==> src/rtl/fp_division_seq.sv <==
// Sequential floating-point divider: radix-2 restoring division with round-to-nearest-even.
// Fixed latency of MAN_W+5 cycles from the accepting edge to done, specials included.
module fp_division_seq #(
    parameter int unsigned EXP_W = 8,
    parameter int unsigned MAN_W = 23
) (
    input  logic                 clk,
    input  logic                 rst_n,
    input  logic                 start,
    input  logic [EXP_W+MAN_W:0] in1,
    input  logic [EXP_W+MAN_W:0] in2,
    output logic                 busy,
    output logic                 done,
    output logic [EXP_W+MAN_W:0] out,
    output logic                 div_by_zero,
    output logic                 invalid,
    output logic                 overflow,
    output logic                 underflow
);
    localparam int unsigned W     = 1 + EXP_W + MAN_W;
    localparam int unsigned EW    = EXP_W + 2;
    localparam int unsigned ITERS = MAN_W + 3;
    localparam int unsigned CW    = $clog2(ITERS + 1);
    localparam logic [EW-1:0]    BIAS = EW'((1 << (EXP_W - 1)) - 1);
    localparam logic [EXP_W-1:0] EMAX = '1;

    typedef enum logic [1:0] {StIdle, StLoad, StDiv, StRound} state_e;

    state_e                state_q, state_d;
    logic [W-1:0]          a_q, a_d, b_q, b_d;
    logic                  sign_q, sign_d;
    logic signed [EW-1:0]  exp_q, exp_d;
    logic [MAN_W+1:0]      rem_q, rem_d;
    logic [MAN_W:0]        dvs_q, dvs_d;
    // Holds fraction, guard and round bits; the integer bit is always 1 and is shifted out.
    logic [MAN_W+1:0]      quo_q, quo_d;
    logic [CW-1:0]         cnt_q, cnt_d;
    logic                  spec_q, spec_d, spec_dz_q, spec_dz_d, spec_inv_q, spec_inv_d;
    logic [W-1:0]          spec_res_q, spec_res_d;
    logic [W-1:0]          out_q, out_d;
    logic                  done_q, done_d;
    logic                  dz_q, dz_d, inv_q, inv_d, ovf_q, ovf_d, udf_q, udf_d;

    // Operand unpacking and classification (subnormals count as zero)
    logic                  s1, s2;
    logic [EXP_W-1:0]      e1, e2;
    logic [MAN_W-1:0]      f1, f2;
    logic                  nan1, nan2, inf1, inf2, zero1, zero2;
    logic [MAN_W:0]        m1, m2;
    logic signed [EW-1:0]  exp_raw;

    assign {s1, e1, f1} = a_q;
    assign {s2, e2, f2} = b_q;
    assign nan1  = (e1 == EMAX) && (f1 != '0);
    assign nan2  = (e2 == EMAX) && (f2 != '0);
    assign inf1  = (e1 == EMAX) && (f1 == '0);
    assign inf2  = (e2 == EMAX) && (f2 == '0);
    assign zero1 = (e1 == '0);
    assign zero2 = (e2 == '0);
    assign m1    = {1'b1, f1};
    assign m2    = {1'b1, f2};
    assign exp_raw = $signed({2'b00, e1}) - $signed({2'b00, e2}) + $signed(BIAS);

    // One restoring-division step
    logic                  ge;
    logic [MAN_W:0]        diff;
    assign ge   = rem_q >= {1'b0, dvs_q};
    assign diff = ge ? (MAN_W+1)'(rem_q - {1'b0, dvs_q}) : rem_q[MAN_W:0];

    // Rounding: lsb = quo_q[2], guard = quo_q[1], round = quo_q[0], sticky = remainder != 0
    logic                  round_up;
    logic [MAN_W:0]        frac_rnd;
    logic signed [EW-1:0]  exp_fin;
    assign round_up = quo_q[1] & (quo_q[0] | (rem_q != '0) | quo_q[2]);
    assign frac_rnd = {1'b0, quo_q[MAN_W+1:2]} + (MAN_W+1)'(round_up);
    assign exp_fin  = exp_q + $signed({{(EW-1){1'b0}}, frac_rnd[MAN_W]});

    // Next-state and datapath control
    always_comb begin
        state_d    = state_q;
        a_d        = a_q;
        b_d        = b_q;
        sign_d     = sign_q;
        exp_d      = exp_q;
        rem_d      = rem_q;
        dvs_d      = dvs_q;
        quo_d      = quo_q;
        cnt_d      = cnt_q;
        spec_d     = spec_q;
        spec_dz_d  = spec_dz_q;
        spec_inv_d = spec_inv_q;
        spec_res_d = spec_res_q;
        out_d      = out_q;
        dz_d       = dz_q;
        inv_d      = inv_q;
        ovf_d      = ovf_q;
        udf_d      = udf_q;
        done_d     = 1'b0;
        unique case (state_q)
            StIdle: begin
                // A start in the done cycle is dropped
                if (start && !done_q) begin
                    a_d     = in1;
                    b_d     = in2;
                    state_d = StLoad;
                end
            end
            StLoad: begin
                sign_d = s1 ^ s2;
                cnt_d  = '0;
                quo_d  = '0;
                dvs_d  = m2;
                // Pre-shift keeps the quotient in [1,2)
                if (m1 < m2) begin
                    rem_d = {m1, 1'b0};
                    exp_d = exp_raw - EW'(1);
                end else begin
                    rem_d = {1'b0, m1};
                    exp_d = exp_raw;
                end
                spec_d     = 1'b1;
                spec_dz_d  = 1'b0;
                spec_inv_d = 1'b0;
                if (nan1 || nan2 || (zero1 && zero2) || (inf1 && inf2)) begin
                    spec_res_d = {1'b0, EMAX, 1'b1, {(MAN_W-1){1'b0}}};
                    spec_inv_d = 1'b1;
                end else if (zero2 && !inf1) begin
                    spec_res_d = {s1 ^ s2, EMAX, {MAN_W{1'b0}}};
                    spec_dz_d  = 1'b1;
                end else if (inf1) begin
                    spec_res_d = {s1 ^ s2, EMAX, {MAN_W{1'b0}}};
                end else if (zero1 || inf2) begin
                    spec_res_d = {s1 ^ s2, {(W-1){1'b0}}};
                end else begin
                    spec_d     = 1'b0;
                    spec_res_d = '0;
                end
                state_d = StDiv;
            end
            StDiv: begin
                rem_d = {diff, 1'b0};
                quo_d = {quo_q[MAN_W:0], ge};
                cnt_d = cnt_q + CW'(1);
                if (cnt_q == CW'(ITERS - 1)) begin
                    state_d = StRound;
                end
            end
            StRound: begin
                done_d  = 1'b1;
                state_d = StIdle;
                dz_d    = 1'b0;
                inv_d   = 1'b0;
                ovf_d   = 1'b0;
                udf_d   = 1'b0;
                if (spec_q) begin
                    out_d = spec_res_q;
                    dz_d  = spec_dz_q;
                    inv_d = spec_inv_q;
                end else if (exp_fin >= $signed({2'b00, EMAX})) begin
                    out_d = {sign_q, EMAX, {MAN_W{1'b0}}};
                    ovf_d = 1'b1;
                end else if (exp_fin[EW-1] || (exp_fin == '0)) begin
                    out_d = {sign_q, {(W-1){1'b0}}};
                    udf_d = 1'b1;
                end else begin
                    // On a rounding carry the fraction bits are already zero
                    out_d = {sign_q, exp_fin[EXP_W-1:0], frac_rnd[MAN_W-1:0]};
                end
            end
            default: state_d = StIdle;
        endcase
    end

    // State and datapath registers, cleared asynchronously
    always_ff @(posedge clk or negedge rst_n) begin
        if (!rst_n) begin
            state_q    <= StIdle;
            a_q        <= '0;
            b_q        <= '0;
            sign_q     <= 1'b0;
            exp_q      <= '0;
            rem_q      <= '0;
            dvs_q      <= '0;
            quo_q      <= '0;
            cnt_q      <= '0;
            spec_q     <= 1'b0;
            spec_dz_q  <= 1'b0;
            spec_inv_q <= 1'b0;
            spec_res_q <= '0;
            out_q      <= '0;
            done_q     <= 1'b0;
            dz_q       <= 1'b0;
            inv_q      <= 1'b0;
            ovf_q      <= 1'b0;
            udf_q      <= 1'b0;
        end else begin
            state_q    <= state_d;
            a_q        <= a_d;
            b_q        <= b_d;
            sign_q     <= sign_d;
            exp_q      <= exp_d;
            rem_q      <= rem_d;
            dvs_q      <= dvs_d;
            quo_q      <= quo_d;
            cnt_q      <= cnt_d;
            spec_q     <= spec_d;
            spec_dz_q  <= spec_dz_d;
            spec_inv_q <= spec_inv_d;
            spec_res_q <= spec_res_d;
            out_q      <= out_d;
            done_q     <= done_d;
            dz_q       <= dz_d;
            inv_q      <= inv_d;
            ovf_q      <= ovf_d;
            udf_q      <= udf_d;
        end
    end

    assign busy        = (state_q != StIdle);
    assign done        = done_q;
    assign out         = out_q;
    assign div_by_zero = dz_q;
    assign invalid     = inv_q;
    assign overflow    = ovf_q;
    assign underflow   = udf_q;

endmodule

==> config.mk <==
export PLATFORM = asap7
export DESIGN_NAME = fp_division_seq
export DESIGN_NICKNAME = d
export VERILOG_FILES = /design/src/rtl/fp_division_seq.sv
export SDC_FILE = /design/constraint.sdc
export NUM_CORES = 1
export LEC_CHECK = 0
export ABC_AREA = 1
export BUFFER_PORTS_ARGS = -buffer_cell BUFx2_ASAP7_75t_R
export CORE_ASPECT_RATIO = 0.8
export CORE_UTILIZATION = 50
export CORNER = WC
export CTS_CLUSTER_DIAMETER = 40
export DETAILED_ROUTE_END_ITERATION = 12
export PLACE_DENSITY = 0.8
export RECOVER_POWER = 50
export SKIP_CTS_REPAIR_TIMING = 1
export SLEW_MARGIN = 10
export SYNTH_ARGS = -nofsm -noshare
export SYNTH_HDL_FRONTEND = slang
export SYNTH_SLANG_ARGS = --single-unit
export TNS_END_PERCENT = 20
==> constraint.sdc <==
# times in ps, capacitances in fF
create_clock -name clk -period 1670 [get_ports clk]
set_input_delay 83.5 -clock clk [delete_from_list [all_inputs] [get_ports clk]]
set_output_delay 83.5 -clock clk [all_outputs]
set_load 1 [all_outputs]
==> flow_summary.ini, run 1 <==
[status]
violations = max-slew violations
outcome = complete, but fails checks

[floorplanning]
core_um2 = 387
dieWidth_um = 24.1
ios = 105
die-area_um2 = 474
num_rows = 65
initial_core_util = 0.505
fp.dieH_um = 19.7

[sta]
setup_viol = 0
drv_slew = 167
setup-tns-final_ps = 0
worstMarginPinSlew_ps = 685
max_freq_ghz = 1.28
fin_skew_ps = 10.6
rsz0062_at_grt = no
finalCritPeriodShare = 0.469
slew-limit-headroom = -1.14
hold_viol_final = 0
post-route-min-period_ps = 783

[clock_network]
clk_pin_slew_ps = 23
root_buffer = BUFx8
cts.htree.levels = 4
cts_tree = done
cts_buffers = 17
cts.sinks = 198
clock_latency_ps = 117
cts.path.max_buffers = 2

[yosys]
yosys_warnings = 1
postSynthAreaPerCell_um2 = 0.130
yosys.area_share.simple = 0.225
yosys-top-cells-area = DFFASRHQNx1 (38%), NOR2x1 (9.6%), AO21x1 (8.6%)
synth-xor-area-share = 0.0619
synthesis.area_um2 = 195
synth_compound_area_frac = 0.233
syn_inst = 1496
synth_top_area_share = 0.385
synth_area_leader_cell = DFFASRHQNx1
ys_ff_latch = 198
yosys.area_share.adder = 0.0126
seq_area_frac_synth = 0.385
synth_comb_area_leader = compound AO/OA/AOI/OAI gates
yosysUniqueCellTypes = 44

[power_and_ir_drop]
power_leakage_nw = 2060
power.density_mw_per_mm2 = 3940
ir_drop_v = 0.00155

[global_route]
grt_start_max_net_pins = 94
first_global_vias = 12317
grt_overflow = 0
grt_usage = 0.100
grt_pass1_wl_mm = 6.19

[placed_design]
dpl.hpwl_mm = 2.97
dp.cells = 1874
portBuffers = 104
gp_congestion = 0.604

[setup_path]
worstSetupStartpointType = input pin
cpPeakStageDelay_ps = 253
required_ps = 1801
end_kind = async pin
crit_path_top_delay_cell = BUFx2
arrival_ps = 914
path_cells = BUFx2 -> BUFx2 -> BUFx2 -> BUFx2
critPathMaxFanout = 93
path_common_cell = BUFx2
crit_type = in -> async

[detailed_routing]
drt-total-wl_mm = 3.94
vias_per_cell = 7.14
wire_per_inst_um = 2.00
firstDrtPassIters = 4
antenna_left = 0
vias = 14077
drcViolationCount = 0
drt_iter0_markers = 299

[layout]
syn2layout_area_growth_pct = 14.7
antenna_cells_inserted = 0
mostFrequentLayoutCell = INVx1
finalNonFillerCells = 1971
layout-drive-gt1-share = 0.224
final_cell_mix = INVx1 (238), NOR2x1 (215), DFFASRHQNx1 (198), TIEHIx1 (198), AO21x1 (191)
register_area_um2 = 75.1
multiInputGateArea_um2 = 104
fill_cells = 1864
finalNetCount = 1900

[min_path]
hp-class = in -> reg

[job]
cap_violations = 0
## sequential cells by signal, indices dropped and copies added, names as in the netlist, 2 cells and up
register,count
a_q,32
b_q,32
out,32
quo_q,25
rem_q,25
dvs_q,24
exp_q,10
cnt_q,5
spec_res_q,3
state_q,2
## final timing paths
kind	from	end	slack [ps]	cells past startpoint
max	rst_n	b_q[10]$_DFFE_PN0P_	887	4
min	in2[18]	b_q[18]$_DFFE_PN0P_	21	3
max reg2reg	b_q[23]$_DFFE_PN0P_	exp_q[7]$_DFFE_PN0P_	909	13
min reg2reg	out[1]$_DFFE_PN0P_	out[1]$_DFFE_PN0P_	83	1
max in group clk	b_q[23]$_DFFE_PN0P_	exp_q[7]$_DFFE_PN0P_	909	13
min in group asynchronous	rst_n	out[12]$_DFFE_PN0P_	129	2
## power by group
part / internal (W) / switching, W
clock: 0.0000619 / 0.0000494
combinational: 0.000249 / 0.000289
sequential: 0.000165 / 0.0000652
total: 0.000476 / 0.000403
## area by class of cell
class	count	share of cell area
sequential	198	0.335
tap	130	0.0169
inverter	245	0.0485
clock buffer	19	0.0254
clock inverter	13	0.0111
multi-input combinational	987	0.464
tie	198	0.0387
timing repair buffer	181	0.0594
## per-stage QoR
stage | setup slack [ps] | hold slack [ps] | utilization | instance area (um2) | total power (W)
global route | 834 | 16.2 | 0.579 | 224 | 0.000915
finish | 887 | 21.3 | 0.579 | 224 | 0.000882
detailed placement | 911 | 83.1 | 0.546 | 211 | 0.000764
floorplan | 947 | 55.3 | - | 204 | 0.000708
global placement | 922 | 83.5 | 0.546 | 211 | 0.000755
CTS | 904 | -10.2 | 0.567 | 219 | 0.000876
## per-layer routing
metal,vias to the layer above,global-route usage,wire length [um]
M1,5298,-,-
M5,0,0.0164,71
M7,-,0,0
M3,1011,0.194,1910
M6,0,0,0
M4,72,0.0289,452
M2,7696,0.251,1510
## logic make-up after synthesis
kind of cell	Yosys count
xor gates and xnor gates	75
adders and majority gates	16
buffers and inverters	310
AOI/OAI and AO/OA	427
and+or+nand+nor	469
other	1
DFF	198
## Yosys cell counts, drive strengths merged
cell and number:
AOI221 1, AO32 6, OA21 30, FA 5
AOI22 12, OR2 7, NAND3 11, DFFASRHQN 198
MAJ 11, AND3 29, AND4 22, NAND2 97
XOR2 46, INV 245, XNOR2 29, TIEHI 1
AO22 30, OA22 4, AOI21 62, AND5 12
OAI22 19, OAI21 69, OR3 11, AO221 1
AO21 191, NOR2 221, AND2 53, OR5 1
BUF 65, NOR3 5, AOI211 2
## worst max-delay path, delay by kind of cell
family	cells	cell delay (ps)
buffers and inverters	4	731
(Power assumes the default switching activity.)
==> run 2, diff against run 1 <==
--- a/config.mk
+++ b/config.mk
@@ -5,7 +5,7 @@
 export SDC_FILE = /design/constraint.sdc
 export NUM_CORES = 1
 export LEC_CHECK = 0
-export ABC_AREA = 1
+export ABC_AREA = 0
 export BUFFER_PORTS_ARGS = -buffer_cell BUFx2_ASAP7_75t_R
 export CORE_ASPECT_RATIO = 0.8
 export CORE_UTILIZATION = 50
==> constraint.sdc (replaced) <==
# times in ps, capacitances in fF
create_clock -name clk -period 760 [get_ports clk]
set_input_delay 38 -clock clk [delete_from_list [all_inputs] [get_ports clk]]
set_output_delay 38 -clock clk [all_outputs]
set_load 1 [all_outputs]
==> flow_summary.ini, run 2 <==
[status]
outcome = complete, but fails checks
violations = max-slew violations, negative setup slack

[power_and_ir_drop]
comb_power_share = 0.610
internal_power_w = 0.00115
ir_drop_v = 0.00360
p_switching_w = 0.000768
seq_power_share = 0.263
power.density_mw_per_mm2 = 8670
switching_share = 0.400
p_clk_frac = 0.127
power_leakage_nw = 2170

[sta]
post-route-min-period_ps = 799
holdWs_ps = 3.36
drv_slew = 164
worstMarginPinSlew_ps = 551
slew-limit-headroom = -0.723
fin_skew_ps = 12.0
rsz0062_at_grt = yes
finalCritPeriodShare = 1.05
setup_viol = 31
layout_setup_ws_ps = -38.6
max_freq_ghz = 1.25
hold_viol_final = 0

[layout]
layout-drive-gt1-share = 0.365
finalNetCount = 1857
finalNonFillerCells = 1924
syn2layout_area_growth_pct = 20.7
mostFrequentLayoutCell = BUFx2
final_cell_mix = BUFx2 (314), DFFASRHQNx1 (198), TIEHIx1 (198)
antenna_cells_inserted = 0

[clock_network]
root_buffer = BUFx8
cts_tree = done
cts.path.max_buffers = 2
cts.sinks = 198
clock_latency_ps = 117
clk_pin_slew_ps = 23
cts.htree.levels = 4
cts_buffers = 17

[min_path]
hp-class = in -> reg

[yosys]
syn_inst = 1336
yosys_warnings = 1
yosysUniqueCellTypes = 38
yosys-top-cells-area = DFFASRHQNx1 (41%), AO21x1 (7.4%), XNOR2x2 (6.8%)
seq_area_frac_synth = 0.409
yosysMostFrequentCell = DFFASRHQNx1
synth_compound_area_frac = 0.214
synthesis.area_um2 = 183
ys.flop_type = DFFASRHQNx1
ys_async_sr_fraction = 1.00
postSynthAreaPerCell_um2 = 0.137
yosys.area_share.simple = 0.192
ys_ff_latch = 198
ys_top_cells_by_count = DFFASRHQNx1 (198), INVx1 (169), AO21x1 (155)
synth_top_area_share = 0.409
yosys.area_share.adder = 0.0234
synth_area_leader_cell = DFFASRHQNx1
synth-xor-area-share = 0.0849
synth_comb_area_leader = compound AO/OA/AOI/OAI gates

[floorplanning]
die-area_um2 = 448
fp.dieH_um = 19.1
dieWidth_um = 23.4
initial_core_util = 0.504
core_um2 = 364
ios = 105
num_rows = 63

[setup_path]
worstSetupStartpointType = register
arrival_ps = 878
crit_type = reg -> reg
critPathMaxFanout = 9
end_kind = register
required_ps = 839

[detailed_routing]
drt-total-wl_mm = 4.14
vias = 14286
drt_iter0_markers = 460
wl_m4_um = 533
firstDrtPassIters = 4
wl_m2_mm = 1.42
vias_per_cell = 7.43
wire_per_inst_um = 2.15
antenna_left = 0
drcViolationCount = 0
wl_m3_mm = 2.10

[placed_design]
dpl.hpwl_mm = 2.79
portBuffers = 104
dp.cells = 1739
gp_congestion = 0.578

[global_route]
grt_start_max_net_pins = 78
grt_overflow = 0
grt_pass1_wl_mm = 6.00
grt_usage = 0.101
first_global_vias = 11985

[job]
cap_violations = 0
## run 2: logic make-up after synthesis
group,Yosys count
xor gates and xnor gates,97
AOI/OAI and AO/OA,362
and+or+nand+nor,389
DFF,198
buffers and inverters,259
other,1
adders and majority gates,30
## run 2: routing by layer
metal  part of all wire  GRT usage  vias up
M1                    -          -     5214
M2                 0.34      0.252     7818
M3                 0.51      0.199     1150
M4                 0.13     0.0270      104
M5                0.021     0.0196        0
M6                    0          0        0
M7                    0          0        -
## run 2: cell type report
cell class / count / area (um2)
clock buffers: 18 / 5.48
clock inverters: 14 / 2.64
fillers: 1624 / 142
inverters: 169 / 7.42
multi-input cells: 878 / 94.5
flip-flops and latches: 198 / 75.1
well taps: 126 / 3.67
tie cells: 198 / 8.66
repair buffers: 323 / 24.0
## run 2: critical path, stage by stage (launching register included)
cell and delay [ps]:
DFFASRHQNx1 94, OR5x1 82, OR5x1 67, OR4x1 71, OR5x1 86, OR3x2 58
OR4x1 64, OR2x2 44, XNOR2x1 19, AND3x2 51, BUFx6f 28, AND2x4 30
BUFx6f 29, AO32x1 36
## run 2: power by group through the flow
| stage | combinational [W] | sequential [W] | clock (W) |
|---|---|---|---|
| after floorplan | 0.00100 | 0.000486 | 0 |
| after global placement | 0.00111 | 0.000502 | 0 |
| after detailed placement | 0.00113 | 0.000505 | 0 |
| after CTS | 0.00114 | 0.000501 | 0.000243 |
| after global routing | 0.00122 | 0.000513 | 0.000252 |
| final | 0.00117 | 0.000506 | 0.000243 |
## run 2: worst paths after layout
path,cells after the start,start,slack (ps),end
hold / removal,4,in1[19],3,a_q[19]$_DFFE_PN0P_
min in group asynchronous,4,rst_n,82,out[11]$_DFFE_PN0P_
hold reg to reg,1,div_by_zero$_DFFE_PN0P_,83,div_by_zero$_DFFE_PN0P_
max in group asynchronous,4,rst_n,500,b_q[7]$_DFFE_PN0P_
setup reg to reg,13,quo_q[5]$_DFFE_PN0P_,-39,out[10]$_DFFE_PN0P_
setup / recovery,13,quo_q[5]$_DFFE_PN0P_,-39,out[10]$_DFFE_PN0P_
## run 2: through the flow
stage	setup WS (ps)	power (W)	utilization	cell area, um2	TNS, ps
CTS	-41.5	0.00188	0.578	210	-914
detailed placement	-30.1	0.00163	0.556	202	-691
global placement	-24.8	0.00162	0.556	202	-438
global route	-51.9	0.00198	0.609	221	-1438
finish	-38.6	0.00192	0.609	221	-973
floorplan	-143	0.00149	-	192	-3564
==> run 3, diff against run 2 <==
--- a/config.mk
+++ b/config.mk
@@ -8,11 +8,11 @@
 export ABC_AREA = 0
 export BUFFER_PORTS_ARGS = -buffer_cell BUFx2_ASAP7_75t_R
 export CORE_ASPECT_RATIO = 0.8
-export CORE_UTILIZATION = 50
+export CORE_UTILIZATION = 55
 export CORNER = WC
 export CTS_CLUSTER_DIAMETER = 40
 export DETAILED_ROUTE_END_ITERATION = 12
-export PLACE_DENSITY = 0.8
+export PLACE_DENSITY = 0.86
 export RECOVER_POWER = 50
 export SKIP_CTS_REPAIR_TIMING = 1
 export SLEW_MARGIN = 10
==> flow_summary.ini, run 3 (synthesis results as in run 2) <==
[detailed_routing]
drcViolationCount = 0
wl_m3_mm = 2.19
wire_per_inst_um = 2.21
wl_m4_um = 645
vias_per_cell = 7.59
vias = 14856
drt_iter0_markers = 495
drt-total-wl_mm = 4.32
antenna_left = 0
firstDrtPassIters = 4
wl_m2_mm = 1.39

[sta]
post-route-min-period_ps = 787
setup-tns-final_ps = -456
rsz0062_at_grt = yes
max_freq_ghz = 1.27
finalCritPeriodShare = 1.04
setup_viol = 30
fin_skew_ps = 10.1
drv_slew = 165
layout_setup_ws_ps = -27.2
worstMarginPinSlew_ps = 595
slew-limit-headroom = -0.860
hold_viol_final = 0

[setup_path]
crit_path_top_delay_cell = DFFASRHQNx1
worstSetupStartpointType = register
arrival_ps = 886
critPathMaxFanout = 8
path_cells = OR5x1 -> OR5x1 -> OR4x1 -> OR5x1 -> OR3x2 -> OR4x1 -> OR2x2 -> XNOR2x1 -> AND3x2 -> AO32x2 -> AO21x1 -> OR2x2
cpPeakStageDelay_ps = 94
r2r_setup_slack_ps = -27
end_kind = register
cp_top_family = simple AND/OR/NAND/NOR gates
crit_buf_inv = 0
crit_type = reg -> reg
path_common_cell = OR5x1
required_ps = 859

[power_and_ir_drop]
internal_power_w = 0.00113
ir_drop_v = 0.00322
comb_power_share = 0.636
switching_share = 0.405
p_clk_frac = 0.096
power.density_mw_per_mm2 = 8600
p_switching_w = 0.000770
seq_power_share = 0.268
power_leakage_nw = 2160

[layout]
fin_area_um2 = 221
syn2layout_area_growth_pct = 20.5
register_area_um2 = 75.1
antenna_cells_inserted = 0
finalNetCount = 1897
multiInputGateArea_um2 = 94.5
final_cell_mix = BUFx2 (354), DFFASRHQNx1 (198), TIEHIx1 (198)
layout-drive-gt1-share = 0.379
fill_cells = 1378
mostFrequentLayoutCell = BUFx2

[global_route]
grt_start_max_net_pins = 88
grt_overflow = 0
grt_usage = 0.108
grt_pass1_wl_mm = 5.90
first_global_vias = 11814

[clock_network]
clk_pin_slew_ps = 29
cts.sinks = 198
cts_tree = done
cts.htree.levels = 4
cts_buffers = 17
clock_latency_ps = 130
root_buffer = BUFx4
cts.path.max_buffers = 2

[floorplanning]
initial_core_util = 0.556
die-area_um2 = 411
num_rows = 60
ios = 105
fp.dieH_um = 18.3
dieWidth_um = 22.4
core_um2 = 330

[placed_design]
dpl.hpwl_mm = 2.77
gp_congestion = 0.575
placed_area_um2 = 202
portBuffers = 104

[status]
outcome = complete, but fails checks
violations = max-slew violations, negative setup slack

[min_path]
hp-class = in -> reg

[job]
cap_violations = 0
## run 3: cell type report
class                      count  share of cell area
clock buffer                  20              0.0173
timing repair buffer         363               0.121
tie                          198              0.0392
tap                          120              0.0158
multi-input combinational    878               0.427
inverter                     169              0.0336
clock inverter                11             0.00600
sequential                   198               0.339
## run 3: tightest hold or removal path: cells and delay by family
family | cells | cell delay [ps]
compound gates | 1 | 24
simple gates | 1 | 14
buf+inv | 4 | 92
## run 3: power by group through the flow
stage	clock (W)	sequential [W]	combinational, W
2_1_floorplan	0	0.000486	0.00100
3_3_place_gp	0	0.000505	0.00111
3_5_place_dp	0	0.000508	0.00113
4_1_cts	0.000181	0.000503	0.00113
5_1_grt	0.000189	0.000515	0.00125
6_report	0.000182	0.000510	0.00121
## run 3: path summary, 6_finish.rpt
check                                   startpoint                      end  cells after the start
max                           quo_q[5]$_DFFE_PN0P_      out[26]$_DFFE_PN0P_                     12
min                                        in1[26]      a_q[26]$_DFFE_PN0P_                      6
max reg2reg                   quo_q[5]$_DFFE_PN0P_      out[26]$_DFFE_PN0P_                     12
min reg2reg                div_by_zero$_DFFE_PN0P_  div_by_zero$_DFFE_PN0P_                      1
max in group asynchronous                    rst_n      b_q[27]$_DFFE_PN0P_                      4
min in group asynchronous                    rst_n      b_q[18]$_DFFE_PN0P_                      4
## run 3: layer usage
metal  vias up  track usage  part of all wire
M3        1454        0.211              0.51
M1        5293            -                 -
M7           -            0           0.00093
M4         121       0.0255              0.15
M5           2       0.0170             0.021
M2        7984        0.279              0.32
M6           2            0                 0
## run 3: stage by stage
stage | total power [W] | worst slack, ps | std cells | hold WS [ps] | util
final | 0.00190 | -27.2 | 1957 | 13.6 | 0.671
after global routing | 0.00196 | -45.9 | 1957 | 6.99 | 0.671
after CTS | 0.00182 | -37.2 | 1762 | -68.0 | 0.628
after detailed placement | 0.00163 | -29.9 | 1731 | 71.4 | 0.612
after global placement | 0.00161 | -23.3 | 1731 | 71.7 | 0.612
after floorplan | 0.00149 | -143 | 1533 | 9.75 | -
